<file path="src/rtl/cnt_pkg.sv">
// -----------------------------------------------------------------------------
// cnt_pkg
// Shared types and constants for the counter-value UART transmitter.
//   tx_state_t    : transmitter frame state
//   UART_IDLE_LVL : line level while no frame is in flight (mark)
//   DATA_W        : payload width (counter width)
//   clog2         : ceiling log2, usable in constant expressions
// -----------------------------------------------------------------------------
package cnt_pkg;

   localparam int   DATA_W        = 8;
   localparam logic UART_IDLE_LVL = 1'b1;

   typedef enum logic [1:0] {
      IDLE  = 2'd0,
      START = 2'd1,
      DATA  = 2'd2,
      STOP  = 2'd3
   } tx_state_t;

   // Smallest width w such that 2**w >= value (0 for value <= 1).
   function automatic int clog2(input int value);
      int width;
      width = 0;
      for (int i = 0; i < 31; i++) begin
         if ((32'sd1 <<< i) < value) begin
            width = i + 1;
         end else begin
            width = width;
         end
      end
      return width;
   endfunction

endpackage

</file>
<file path="src/rtl/baud_tick_gen.sv">
// -----------------------------------------------------------------------------
// baud_tick_gen
// Bit-period timer. Counts 0..CLKS_PER_BIT-1 and raises tick during the last
// cycle of every bit period. clear holds the count at zero so the first period
// after clear is released is a full one.
// Ports:
//   clk   in  : system clock
//   rst   in  : synchronous active-high reset
//   clear in  : restart the bit period (held while the transmitter idles)
//   tick  out : high in the final cycle of each bit period (registered)
// -----------------------------------------------------------------------------
module baud_tick_gen
   import cnt_pkg::*;
#(
   parameter int CLKS_PER_BIT = 104
) (
   input  logic clk,
   input  logic rst,
   input  logic clear,
   output logic tick
);

   localparam int               CNT_W    = (clog2(CLKS_PER_BIT) < 1) ? 1 : clog2(CLKS_PER_BIT);
   localparam logic [CNT_W-1:0] LAST_CNT = CNT_W'(CLKS_PER_BIT - 1);

   logic [CNT_W-1:0] cnt_r;
   logic [CNT_W-1:0] cnt_inc_s;
   logic             tick_r;

   assign cnt_inc_s = cnt_r + CNT_W'(1'b1);

   // Bit-period counter; tick_r is precomputed so it is high exactly while
   // cnt_r sits at LAST_CNT (LAST_CNT is never 0 since CLKS_PER_BIT >= 2).
   always_ff @(posedge clk) begin
      if (rst || clear) begin
         cnt_r  <= '0;
         tick_r <= 1'b0;
      end else if (cnt_r == LAST_CNT) begin
         cnt_r  <= '0;
         tick_r <= 1'b0;
      end else begin
         cnt_r  <= cnt_inc_s;
         tick_r <= (cnt_inc_s == LAST_CNT);
      end
   end

   assign tick = tick_r;

endmodule

</file>
<file path="src/rtl/count_uart_tx.sv">
// -----------------------------------------------------------------------------
// count_uart_tx
// Serialises the live counter value as an 8N1 UART frame (LSB first). A frame
// is sent on a req pulse, or automatically (auto_en) when count_in differs from
// the last value sent. Triggers arriving mid-frame collapse into one follow-up
// frame that starts straight after the stop bit and carries the newest count.
// Ports:
//   clk        in  : system clock
//   rst        in  : synchronous active-high reset (aborts any frame)
//   count_in   in  : counter value [7:0]
//   auto_en    in  : send automatically when count_in != last value sent
//   req        in  : one-cycle request for a frame with the current count_in
//   tx         out : serial line, idle high
//   busy       out : high for every cycle of a frame in flight
//   frame_done out : high in the final cycle of the stop bit
// -----------------------------------------------------------------------------
module count_uart_tx
   import cnt_pkg::*;
#(
   parameter int CLKS_PER_BIT = 104
) (
   input  logic              clk,
   input  logic              rst,
   input  logic [DATA_W-1:0] count_in,
   input  logic              auto_en,
   input  logic              req,
   output logic              tx,
   output logic              busy,
   output logic              frame_done
);

   localparam int               IDX_W    = clog2(DATA_W);
   localparam logic [IDX_W-1:0] LAST_IDX = IDX_W'(DATA_W - 1);

   tx_state_t         state_r,     state_s;
   logic [DATA_W-1:0] shift_r,     shift_s;
   logic [DATA_W-1:0] last_sent_r, last_sent_s;
   logic [IDX_W-1:0]  idx_r,       idx_s;
   logic              pending_r,   pending_s;
   logic              tx_r,        tx_s;
   logic              busy_r,      busy_s;

   logic              trig_s;
   logic              tick_s;
   logic              clear_s;
   logic [IDX_W-1:0]  idx_inc_s;

   assign trig_s    = req | (auto_en & (count_in != last_sent_r));
   assign clear_s   = (state_r == IDLE);
   assign idx_inc_s = idx_r + IDX_W'(1'b1);

   baud_tick_gen #(
      .CLKS_PER_BIT (CLKS_PER_BIT)
   ) u_baud (
      .clk   (clk),
      .rst   (rst),
      .clear (clear_s),
      .tick  (tick_s)
   );

   // Next-state logic. tx_s/busy_s are the line values for the coming cycle so
   // that tx and busy come straight from flops. pending only remembers req: the
   // auto condition is re-evaluated against last_sent in the final stop cycle,
   // so a count that wanders and returns to last_sent does not cause a resend.
   always_comb begin
      state_s     = state_r;
      shift_s     = shift_r;
      last_sent_s = last_sent_r;
      idx_s       = idx_r;
      pending_s   = pending_r;
      tx_s        = tx_r;
      busy_s      = busy_r;
      case (state_r)
         IDLE: begin
            if (trig_s) begin
               state_s     = START;
               shift_s     = count_in;
               last_sent_s = count_in;
               idx_s       = '0;
               pending_s   = 1'b0;
               tx_s        = 1'b0;
               busy_s      = 1'b1;
            end else begin
               tx_s        = UART_IDLE_LVL;
               busy_s      = 1'b0;
            end
         end
         START: begin
            pending_s = pending_r | req;
            if (tick_s) begin
               state_s = DATA;
               idx_s   = '0;
               tx_s    = shift_r[0];
            end else begin
               tx_s    = 1'b0;
            end
         end
         DATA: begin
            pending_s = pending_r | req;
            if (tick_s) begin
               if (idx_r == LAST_IDX) begin
                  state_s = STOP;
                  tx_s    = UART_IDLE_LVL;
               end else begin
                  idx_s   = idx_inc_s;
                  tx_s    = shift_r[idx_inc_s];
               end
            end else begin
               tx_s = shift_r[idx_r];
            end
         end
         STOP: begin
            if (tick_s) begin
               if (pending_r || trig_s) begin
                  // Back-to-back frame: newest count wins, no idle cycle.
                  state_s     = START;
                  shift_s     = count_in;
                  last_sent_s = count_in;
                  idx_s       = '0;
                  pending_s   = 1'b0;
                  tx_s        = 1'b0;
                  busy_s      = 1'b1;
               end else begin
                  state_s     = IDLE;
                  pending_s   = 1'b0;
                  tx_s        = UART_IDLE_LVL;
                  busy_s      = 1'b0;
               end
            end else begin
               pending_s = pending_r | req;
               tx_s      = UART_IDLE_LVL;
            end
         end
         default: begin
            state_s   = IDLE;
            pending_s = 1'b0;
            tx_s      = UART_IDLE_LVL;
            busy_s    = 1'b0;
         end
      endcase
   end

   // State and output registers; reset abandons any frame in flight.
   always_ff @(posedge clk) begin
      if (rst) begin
         state_r     <= IDLE;
         shift_r     <= '0;
         last_sent_r <= '0;
         idx_r       <= '0;
         pending_r   <= 1'b0;
         tx_r        <= UART_IDLE_LVL;
         busy_r      <= 1'b0;
      end else begin
         state_r     <= state_s;
         shift_r     <= shift_s;
         last_sent_r <= last_sent_s;
         idx_r       <= idx_s;
         pending_r   <= pending_s;
         tx_r        <= tx_s;
         busy_r      <= busy_s;
      end
   end

   assign tx   = tx_r;
   assign busy = busy_r;
   // Decode of two flops (state and the registered tick): no input path.
   assign frame_done = (state_r == STOP) && tick_s;

endmodule

</file>
<file path="config.mk">
export PLATFORM = asap7
export DESIGN_NAME = count_uart_tx
export DESIGN_NICKNAME = d
export VERILOG_FILES = /design/src/rtl/cnt_pkg.sv /design/src/rtl/baud_tick_gen.sv /design/src/rtl/count_uart_tx.sv
export SDC_FILE = /design/constraint.sdc
export NUM_CORES = 1
export LEC_CHECK = 0
export ABC_AREA = 1
export BUFFER_PORTS_ARGS = -buffer_cell BUFx3_ASAP7_75t_R
export CAP_MARGIN = 20
export CORE_MARGIN = 0.75
export CORE_UTILIZATION = 40
export CORNER = TC
export DETAILED_ROUTE_END_ITERATION = 6
export PLACE_DENSITY_LB_ADDON = 0.25
export SLEW_MARGIN = 20
export SYNTH_ARGS = -nofsm -noshare
export SYNTH_HDL_FRONTEND = slang
export SYNTH_SLANG_ARGS = --single-unit
</file>
<file path="constraint.sdc">
# times in ps, capacitances in fF
create_clock -name clk -period 550 [get_ports clk]
set_input_delay 110 -clock clk [delete_from_list [all_inputs] [get_ports clk]]
set_output_delay 110 -clock clk [all_outputs]
set_load 10 [all_outputs]
</file>
Yosys cells after proc, flatten, opt, wreduce, memory -nomap -nowiden
Index checks and enable logic that the tools add are counted.
Storage, ports and cells
  register bits: 24
  output and inout port bits: 3
Operators by class
  equality and inequality tests: 14
  $add $sub $neg: 2
  multiplexer cells: 36
  magnitude comparators: 2
  reductions and logical operators: 11
  bitwise logic cells: 3
Operators with widths (number)
  two-way mux 8 bit: 3
  two-way mux 3 bit: 6
  case mux 8 bit (2 select lines): 1
  == test 7 bit (second input constant): 2
  two-way mux 1 bit: 14
  case mux 3 bit (4 select lines): 1
  two-way mux 2 bit: 5
  < comparator 3 x 4 -> 1 bit (second input constant): 2
  != test 2 bit (second input constant): 4
  != test 8 bit: 1
  case mux 2 bit (4 select lines): 1
  adder 7 x 1 -> 7 bit (second input constant): 1
  binary-select mux 1 bit (select 3 bit): 2
  != test 2 x 1 -> 1 bit (second input constant): 3
  AND reduction 6 bit: 1
  AND reduction 5 bit: 1
  == test 2 bit (second input constant): 2
  case mux 1 bit (4 select lines): 1
  AND reduction 4 bit: 1
  OR reduction 2 bit: 2
  adder 3 x 1 -> 3 bit (second input constant): 1
  == test 3 bit (second input constant): 1
  case mux 1 bit (3 select lines): 1
  == test 2 x 1 -> 1 bit (second input constant): 1
  other kinds (8): 10

Longest topological paths before layout
Gate-level depths: netlist (run 1).
  word-level depth: 7
  gate-level depth with buffers: 9
  mapped depth without buffers: 8

Hierarchy
Synthesis (run 1) repeated with hierarchy kept, for this count alone.
Unflattened totals
  cells, all modules: 204
  area total of the unflattened synthesis: 25.150 um2
By module, submodules not included
  count_uart_tx: area an instance 19.114 um2, sequential area each 4.666 um2, times used 1, cells an instance 156
  baud_tick_gen: area an instance 6.036 um2, sequential area each 2.333 um2, times used 1, cells an instance 48

Worst setup path before layout (run 1)
OpenSTA, ideal clock, no wires.
  path kind: input -> register
  start point: in count_in[7]
  end point: reg last_sent_r[7]
  setup slack: 222.2 ps
  buffers on the path: 1
  library setup time: 20.6 ps
  stages on the path: 9
  arrival time: 307.2 ps
  cell sequence: XOR2x2 > NAND2x1 > NOR2x1 > AOI21x1 > NOR2x2 > AOI21x1 > BUFx6f > OAI21x1 > AOI21x1
On the way
  word-level cells in the longest chain between the ends: 6
RTL lines
  start: declaration: RTL line count_uart_tx.sv:24  | input logic [DATA_W-1:0] count_in,
  != test 8 bit: RTL line count_uart_tx.sv:48  | assign trig_s = req | (auto_en & (count_in != last_sent_r));
  AND 1 bit: RTL line count_uart_tx.sv:48
  bitwise OR 1 bit: RTL line count_uart_tx.sv:48
  logical OR 1 bit: RTL line count_uart_tx.sv:114  | if (pending_r || trig_s) begin
  != test 2 bit (no line)
  AND reduction 4 bit (no line)
  end signal: assignment: RTL line count_uart_tx.sv:156  | last_sent_r <= last_sent_s;
  end: declaration: RTL line count_uart_tx.sv:37  | logic [DATA_W-1:0] last_sent_r, last_sent_s;
Parallel ways exist; a longest one is shown, timed or not. The select of a mux whose other input is x is not followed.
A chain may end at the register's enable or synchronous reset.

Worst setup path after layout (run 1)
  start point: reg state_r[0]
  end point: out frame_done
On the way
  word-level cells in the longest chain between the ends: 2
RTL lines
  start: declaration: RTL line count_uart_tx.sv:35  | tx_state_t state_r, state_s;
  start signal: assignment: RTL line count_uart_tx.sv:154  | state_r <= state_s;
  == test 2 bit: RTL line count_uart_tx.sv:167  | assign frame_done = (state_r == STOP) && tick_s;
  logical AND 1 bit: RTL line count_uart_tx.sv:167
  end: declaration: RTL line count_uart_tx.sv:29  | output logic frame_done
Every way passes these cells.

==> metrics, run 1 <==
sequential area share after synthesis between 20% and 30%; Detailed Route Iter0 Violations 23; layout cell share with drive strength beyond 1 24.7%; period utilisation layout 62.9%; Worst Max-Slew Pin Slew 133 ps; Root Driver BUFx2; Starting Density 40.8%; Final Max Slew Viols 0; main area contributors after synthesis DFFHQNx1 28%, AOI21x1 9.3%, OAI21x1 9.3%, INVx1 7.1%, NAND2x1 5.9%; M2 Wirelength ~170 um; Final ANT Viol Nets 0; clock buffer count from CTS 3; RSZ-0062 raised after global routing no; min Tclk post-route 346 ps; Register Area approximately 7.0 sq um; final hold vios 0; top-count cell post-synth INVx1; Cell Pwr Density 4240 nW/um^2; HPWL after detailed placement 304 um; M4 WL around 16 um; drt total wl between 300 and 400 um; type of origin of the critical path register; largest area contributor in the netlist DFFHQNx1; worst-case reg-to-reg path depth 9; mapped cell area 25.2 sq um; Syn Inst Count about 220; Post-CTS Resized 0; Hold Buf Count CTS 0; H-tree Lvls 1; Worst-Skew Late Latency 51 ps; Warnings, synthesis 1; WL M3 between 150 and 200 um; Die Ht 9.44 um; synth cell count leaders 41 x INVx1, 24 x DFFHQNx1, 20 x AOI21x1, 20 x OAI21x1; Max Fclk between 2000 and 3000 MHz; DRC 0; Core Area 61.7 sq um; Hold Crit Endpoint u_baud.cnt_r[6]; Max-slew headroom 58.3%; area of the multi-input gates 15.9 sq um; Worst Hold Launch u_baud.cnt_r[6]; CTS max path bufs 2; nets@finish 244; wire length per cell 1.26 um; status complete, no violations; leak pwr roughly 22 nW; Post-CTS Repair Setup Buffers 0; Via density between 5 and 6; Synth Flop Type DFFHQNx1; RR Startpoint last_sent_r[0]; Min-Delay Path Depth 1; largest net degree at the start of global routing 18; WS Path Type register to output pin; Vias roughly 1600; Filler cells 343; top cell type's share of synthesized area 27.8%; FFs w/ async S/R, synth 0%; Pre-Repair DR Iteration Count 3; Worst Clk Skew 4.42 ps; first-pass GRT wire length roughly 630 um; critical path fanouts, max 6; Reg2Reg Setup Slack roughly 240 ps; Finished Layout Cells 289; max cap viols 0; top-level I/O count 15; number of global-route vias before repair approximately 1500; Total Routing Usage GR 5.45%; crit path DAT 236 ps; Antenna Cells 0; # rows 29; r2r endpoint last_sent_r[6]; Peak VDD IR 0.898 mV; syn nets between 200 and 250; CTS sink cnt 24; placed cells 284; Synth-to-Final Area Change 11.1%; hold crit path type register to register; Netlist cell types 25; input/output buffers 14; flops & latches, synth 24; crit path capture type output pin; setup_tns 0 ps; gpl congestion 0.519; die width 9.44 um; clock edge transition at the registers on the reported setup and hold paths 45 ps; final setup vio count 0; critical path required time 440 ps; average cell area after synthesis 0.117 sq um; CTS tree built; Die ar. 89.1 sq um; Overflow after GRT 0
[cells in the final DEF (no fill, tap or decap)]
master,count
AND2x2,12
AND3x1,15
AND4x1,1
AND5x1,1
AO21x1,9
AOI21x1,20
AOI22x1,1
BUFx2,3
BUFx3,14
BUFx6f,1
DFFHQNx1,24
INVx1,41
INVx3,1
NAND2x1,17
NAND2x2,1
NAND3x1,4
NOR2x1,17
NOR2x2,2
NOR3x1,1
OA211x2,2
OA21x2,7
OAI21x1,20
OR3x1,2
OR4x1,1
XNOR2x2,6
XOR2x2,8
[worst max path at each step]
stage | from | endpoint | slack (ps) | cells after the start
2_1_floorplan | count_in[7] | last_sent_r[7] | 222 | 9
3_3_place_gp | count_in[3] | busy | 174 | 8
3_5_place_dp | count_in[4] | busy | 172 | 8
4_1_cts | state_r[0] | frame_done | 203 | 3
5_1_grt | state_r[0] | frame_done | 193 | 3
6_report | state_r[0] | frame_done | 204 | 3
[logic make-up (layout without fill, tap and decap cells)]
kind of cell	count (synthesis)	after routing	synth area share, %
buffers and inverters	45	60	9.31
AO/OA/AOI/OAI	59	59	26.0
XOR/XNOR	14	14	8.91
flip-flops	24	24	27.8
AND/OR/NAND/NOR	74	74	28.1
[through the flow]
stage	cell area (sq um)	hold WS [ps]	setup WS, ps	util, %	power [mW]
global route	28.0	61.4	193	45.4	0.124
floorplan	25.2	57.6	222	-	0.0926
finish	28.0	58.6	204	45.4	0.119
CTS	27.9	59.2	203	45.1	0.119
detailed placement	27.6	60.8	172	44.7	0.0970
global placement	27.6	59.0	174	44.7	0.0969
[flip-flops by register name, indices dropped and copies added, names as in the netlist]
register and flops:
last_sent_r 8, u_baud.cnt_r 7, idx_r 3, state_r 2, busy 1, pending_r 1, tx 1, u_baud.tick 1
[where the power goes]
group / switching, mW / total (mW) / internal, mW / leakage (nW)
logic: 0.0203 / 0.0371 / 0.0168 / 16.7
clock network: 0.0171 / 0.0236 / 0.00648 / 0.281
registers: 0.00290 / 0.0580 / 0.0551 / 5.36
[final cells by class]
cell class | instances | area share [%]
multi-input cells | 147 | 56.6
flip-flops and latches | 24 | 25.0
inverters | 41 | 6.40
well taps | 58 | 6.04
repair buffers | 15 | 4.89
clock buffers | 3 | 0.781
clock inverters | 1 | 0.260
[metal layers]
| metal | up-vias | GRT usage, % | part of all wire (%) |
|---|---|---|---|
| M1 | 723 | - | - |
| M2 | 866 | 13.4 | 47 |
| M3 | 48 | 10.4 | 46 |
| M4 | 10 | 1.16 | 4.4 |
| M5 | 0 | 1.45 | 1.9 |
| M6 | 0 | 0 | 0 |
| M7 | - | 0 | 0 |
[critical path, stage by stage (launching register included)]
cell and delay, ps:
DFFHQNx1 77, NOR2x1 39, AND2x2 35, BUFx3 32
(Power assumes the default switching activity.)
==> run 2, diff against run 1 <==
==> constraint.sdc (replaced) <==
# times in ps, capacitances in fF
create_clock -name clk -period 360 [get_ports clk]
set_input_delay 72 -clock clk [delete_from_list [all_inputs] [get_ports clk]]
set_output_delay 72 -clock clk [all_outputs]
set_load 10 [all_outputs]
==> run 2 against run 1 <==
Combinational power up 52%; wire length up 1.6%; sequential cell count is the same; highest routed layer unchanged; cell count rose by 0.35%; hold slack worse by 30 ps; global-route usage increased by 0.11 points; non-clock buffer count rose by 1; via count rose by 0.36%; critical path depth unchanged; register-to-register slack got worse by 160 ps; final area up 0.10%.
==> metrics, run 2 (synthesis gave the netlist of run 1 again) <==
largest net degree at the start of global routing 18 (unchanged); H-tree Lvls 1 (unchanged); Sw Ratio 34.1% (+0.078 points); Starting Density 40.8% (unchanged); Cell Pwr Density 6450 nW/um^2 (+52%); Hold Buf Count CTS 0 (unchanged); CTS tree built; period utilisation layout 85.7%; first-pass GRT wire length 636 um (+1.4%); Gate power share 31.1% (-0.2 points); gpl congestion 0.532 (+2.4%); nets@finish 245 (+0.41%); Min Hold Slack 28.7 ps (-29.9 ps); final setup vio count 0 (unchanged); worst-case reg-to-reg path depth 9 (unchanged); WS Path Type register to output pin; Final ANT Viol Nets 0 (unchanged); Vias 1653 (+0.36%); Max-slew headroom 76.1% (+18 points); WL M3 167 um (-0.60%); Reg2Reg Setup Slack 77 ps (-164 ps); crit path capture type output pin; sequential power share 49.0% (about the same); DRC 0 (unchanged); total power draw 0.181 mW (+52%); hold crit path type input port to register; # rows 29 (unchanged); Via density 5.70 (about the same); HPWL after detailed placement 304 um (about the same); Max Fclk 3240 MHz; type of origin of the critical path register; sw power 0.0616 mW (+53%); r2r endpoint last_sent_r[6]; Hold Crit Endpoint state_r[0]; wire length per cell 1.28 um (+1.3%); Post-CTS Repair Setup Buffers 0 (unchanged); status complete, no violations; Final Instance Area 28.0 sq um (+0.10%); Core Area 61.7 sq um (unchanged); number of global-route vias before repair 1565 (+3.8%); M2 Wirelength 181 um (+5.2%); Finished Layout Cells 290 (+0.35%); Worst Max-Slew Pin Slew 76.6 ps (-56.9 ps); Worst Clk Skew 4.48 ps (+0.0598 ps); Post-CTS Resized 0 (unchanged); Die ar. 89.1 sq um (unchanged); biggest regs last_sent_r (8), u_baud.cnt_r (7), idx_r (3); Clk pwr share 19.9% (about the same); DR top layer M5; Synth-to-Final Area Change 11.2%; clock edge transition at the registers on the reported setup and hold paths 44 ps (about the same); Root Driver BUFx2; Worst-Skew Late Latency 51 ps (about the same); RSZ-0062 raised after global routing no; leak pwr 22.3 nW (about the same); min Tclk post-route 308 ps; max cap viols 0 (unchanged); critical path required time 288 ps (-152 ps); CTS sink cnt 24 (unchanged); critical path fanouts, max 6 (unchanged); Filler cells 353 (+2.9%); Die Ht 9.44 um (unchanged); Top reg by flops last_sent_r; max reg flops 8 (unchanged); setup_tns 0 ps (unchanged); clock buffer count from CTS 3 (unchanged); layout cell share with drive strength beyond 1 25.0% (+0.32 points); CTS max path bufs 2 (unchanged); input/output buffers 14 (unchanged); Register Area 7.00 sq um (unchanged); Min-Delay Path Depth 2 (+1); Peak VDD IR 1.45 mV (+61%); Overflow after GRT 0 (unchanged); RR Startpoint last_sent_r[0]; Detailed Route Iter0 Violations 22 (-4.3%); drt total wl 370 um (+1.6%); Pre-Repair DR Iteration Count 2 (-1); DP Area 27.7 sq um (+0.63%); placed cells 286 (+0.70%); top-level I/O count 15 (unchanged); Antenna Cells 0 (unchanged); Final Max Slew Viols 0 (unchanged); internal power 0.119 mW (+52%); Worst Hold Launch rst; Total Routing Usage GR 5.57% (+0.11 points); M4 WL 11 um (-31%); commonest non-fill, non-tap cell in the layout INVx1; most frequent cells in the layout 41 x INVx1, 24 x DFFHQNx1, 20 x AOI21x1, 20 x OAI21x1; final hold vios 0 (unchanged); area of the multi-input gates 15.9 sq um (unchanged); die width 9.44 um (unchanged); crit path DAT 236 ps (about the same)
run 2: cell types whose count changed in the layout (fill, tap and decap cells not counted):
| cell | previous run | this run |
|---|---|---|
| BUFx3 | 14 | 16 |
| BUFx6f | 1 | 0 |
run 2: power by group through the flow:
stage | sequential (mW) | combinational [mW] | clock [mW]
4_1_cts | 0.0887 | 0.0567 | 0.0371
5_1_grt | 0.0890 | 0.0595 | 0.0392
6_report | 0.0886 | 0.0563 | 0.0360
2_1_floorplan | 0.0917 | 0.0498 | 0
3_3_place_gp | 0.0922 | 0.0564 | 0
3_5_place_dp | 0.0923 | 0.0567 | 0
run 2: critical path, stage by stage, from the launching register on:
cell and delay (ps):
DFFHQNx1 78, NOR2x1 38, AND2x2 35, BUFx3 32
run 2: layout make-up:
type	count	share of cell area [%]
multi-input combinational	147	56.6
inverter	41	6.40
tap	58	6.03
clock inverter	1	0.260
clock buffer	3	0.780
timing repair buffer	16	4.99
sequential	24	25.0
run 2: metrics by stage:
| step | worst slack, ps | utilization (%) |
|---|---|---|
| after global routing | 40.4 | 45.4 |
| after CTS | 50.6 | 45.4 |
| after global placement | 57.9 | 44.9 |
| after floorplan | 67.0 | - |
| after detailed placement | 54.5 | 44.9 |
| final | 51.6 | 45.4 |
run 2: routing by layer:
metal | global-route usage (%) | up-vias
M7 | 0 | -
M6 | 0 | 0
M5 | 1.89 | 0
M4 | 1.07 | 12
M3 | 10.7 | 37
M2 | 13.4 | 879
M1 | - | 725
run 2: how the worst max path moves through the flow:
stage | start | to | slack, ps | cells past startpoint
after CTS | state_r[0] | frame_done | 51 | 3
after global placement | count_in[4] | last_sent_r[6] | 58 | 10
final | state_r[0] | frame_done | 52 | 3
after global routing | state_r[0] | frame_done | 40 | 3
after detailed placement | count_in[3] | last_sent_r[7] | 54 | 10
after floorplan | state_r[0] | last_sent_r[7] | 67 | 7
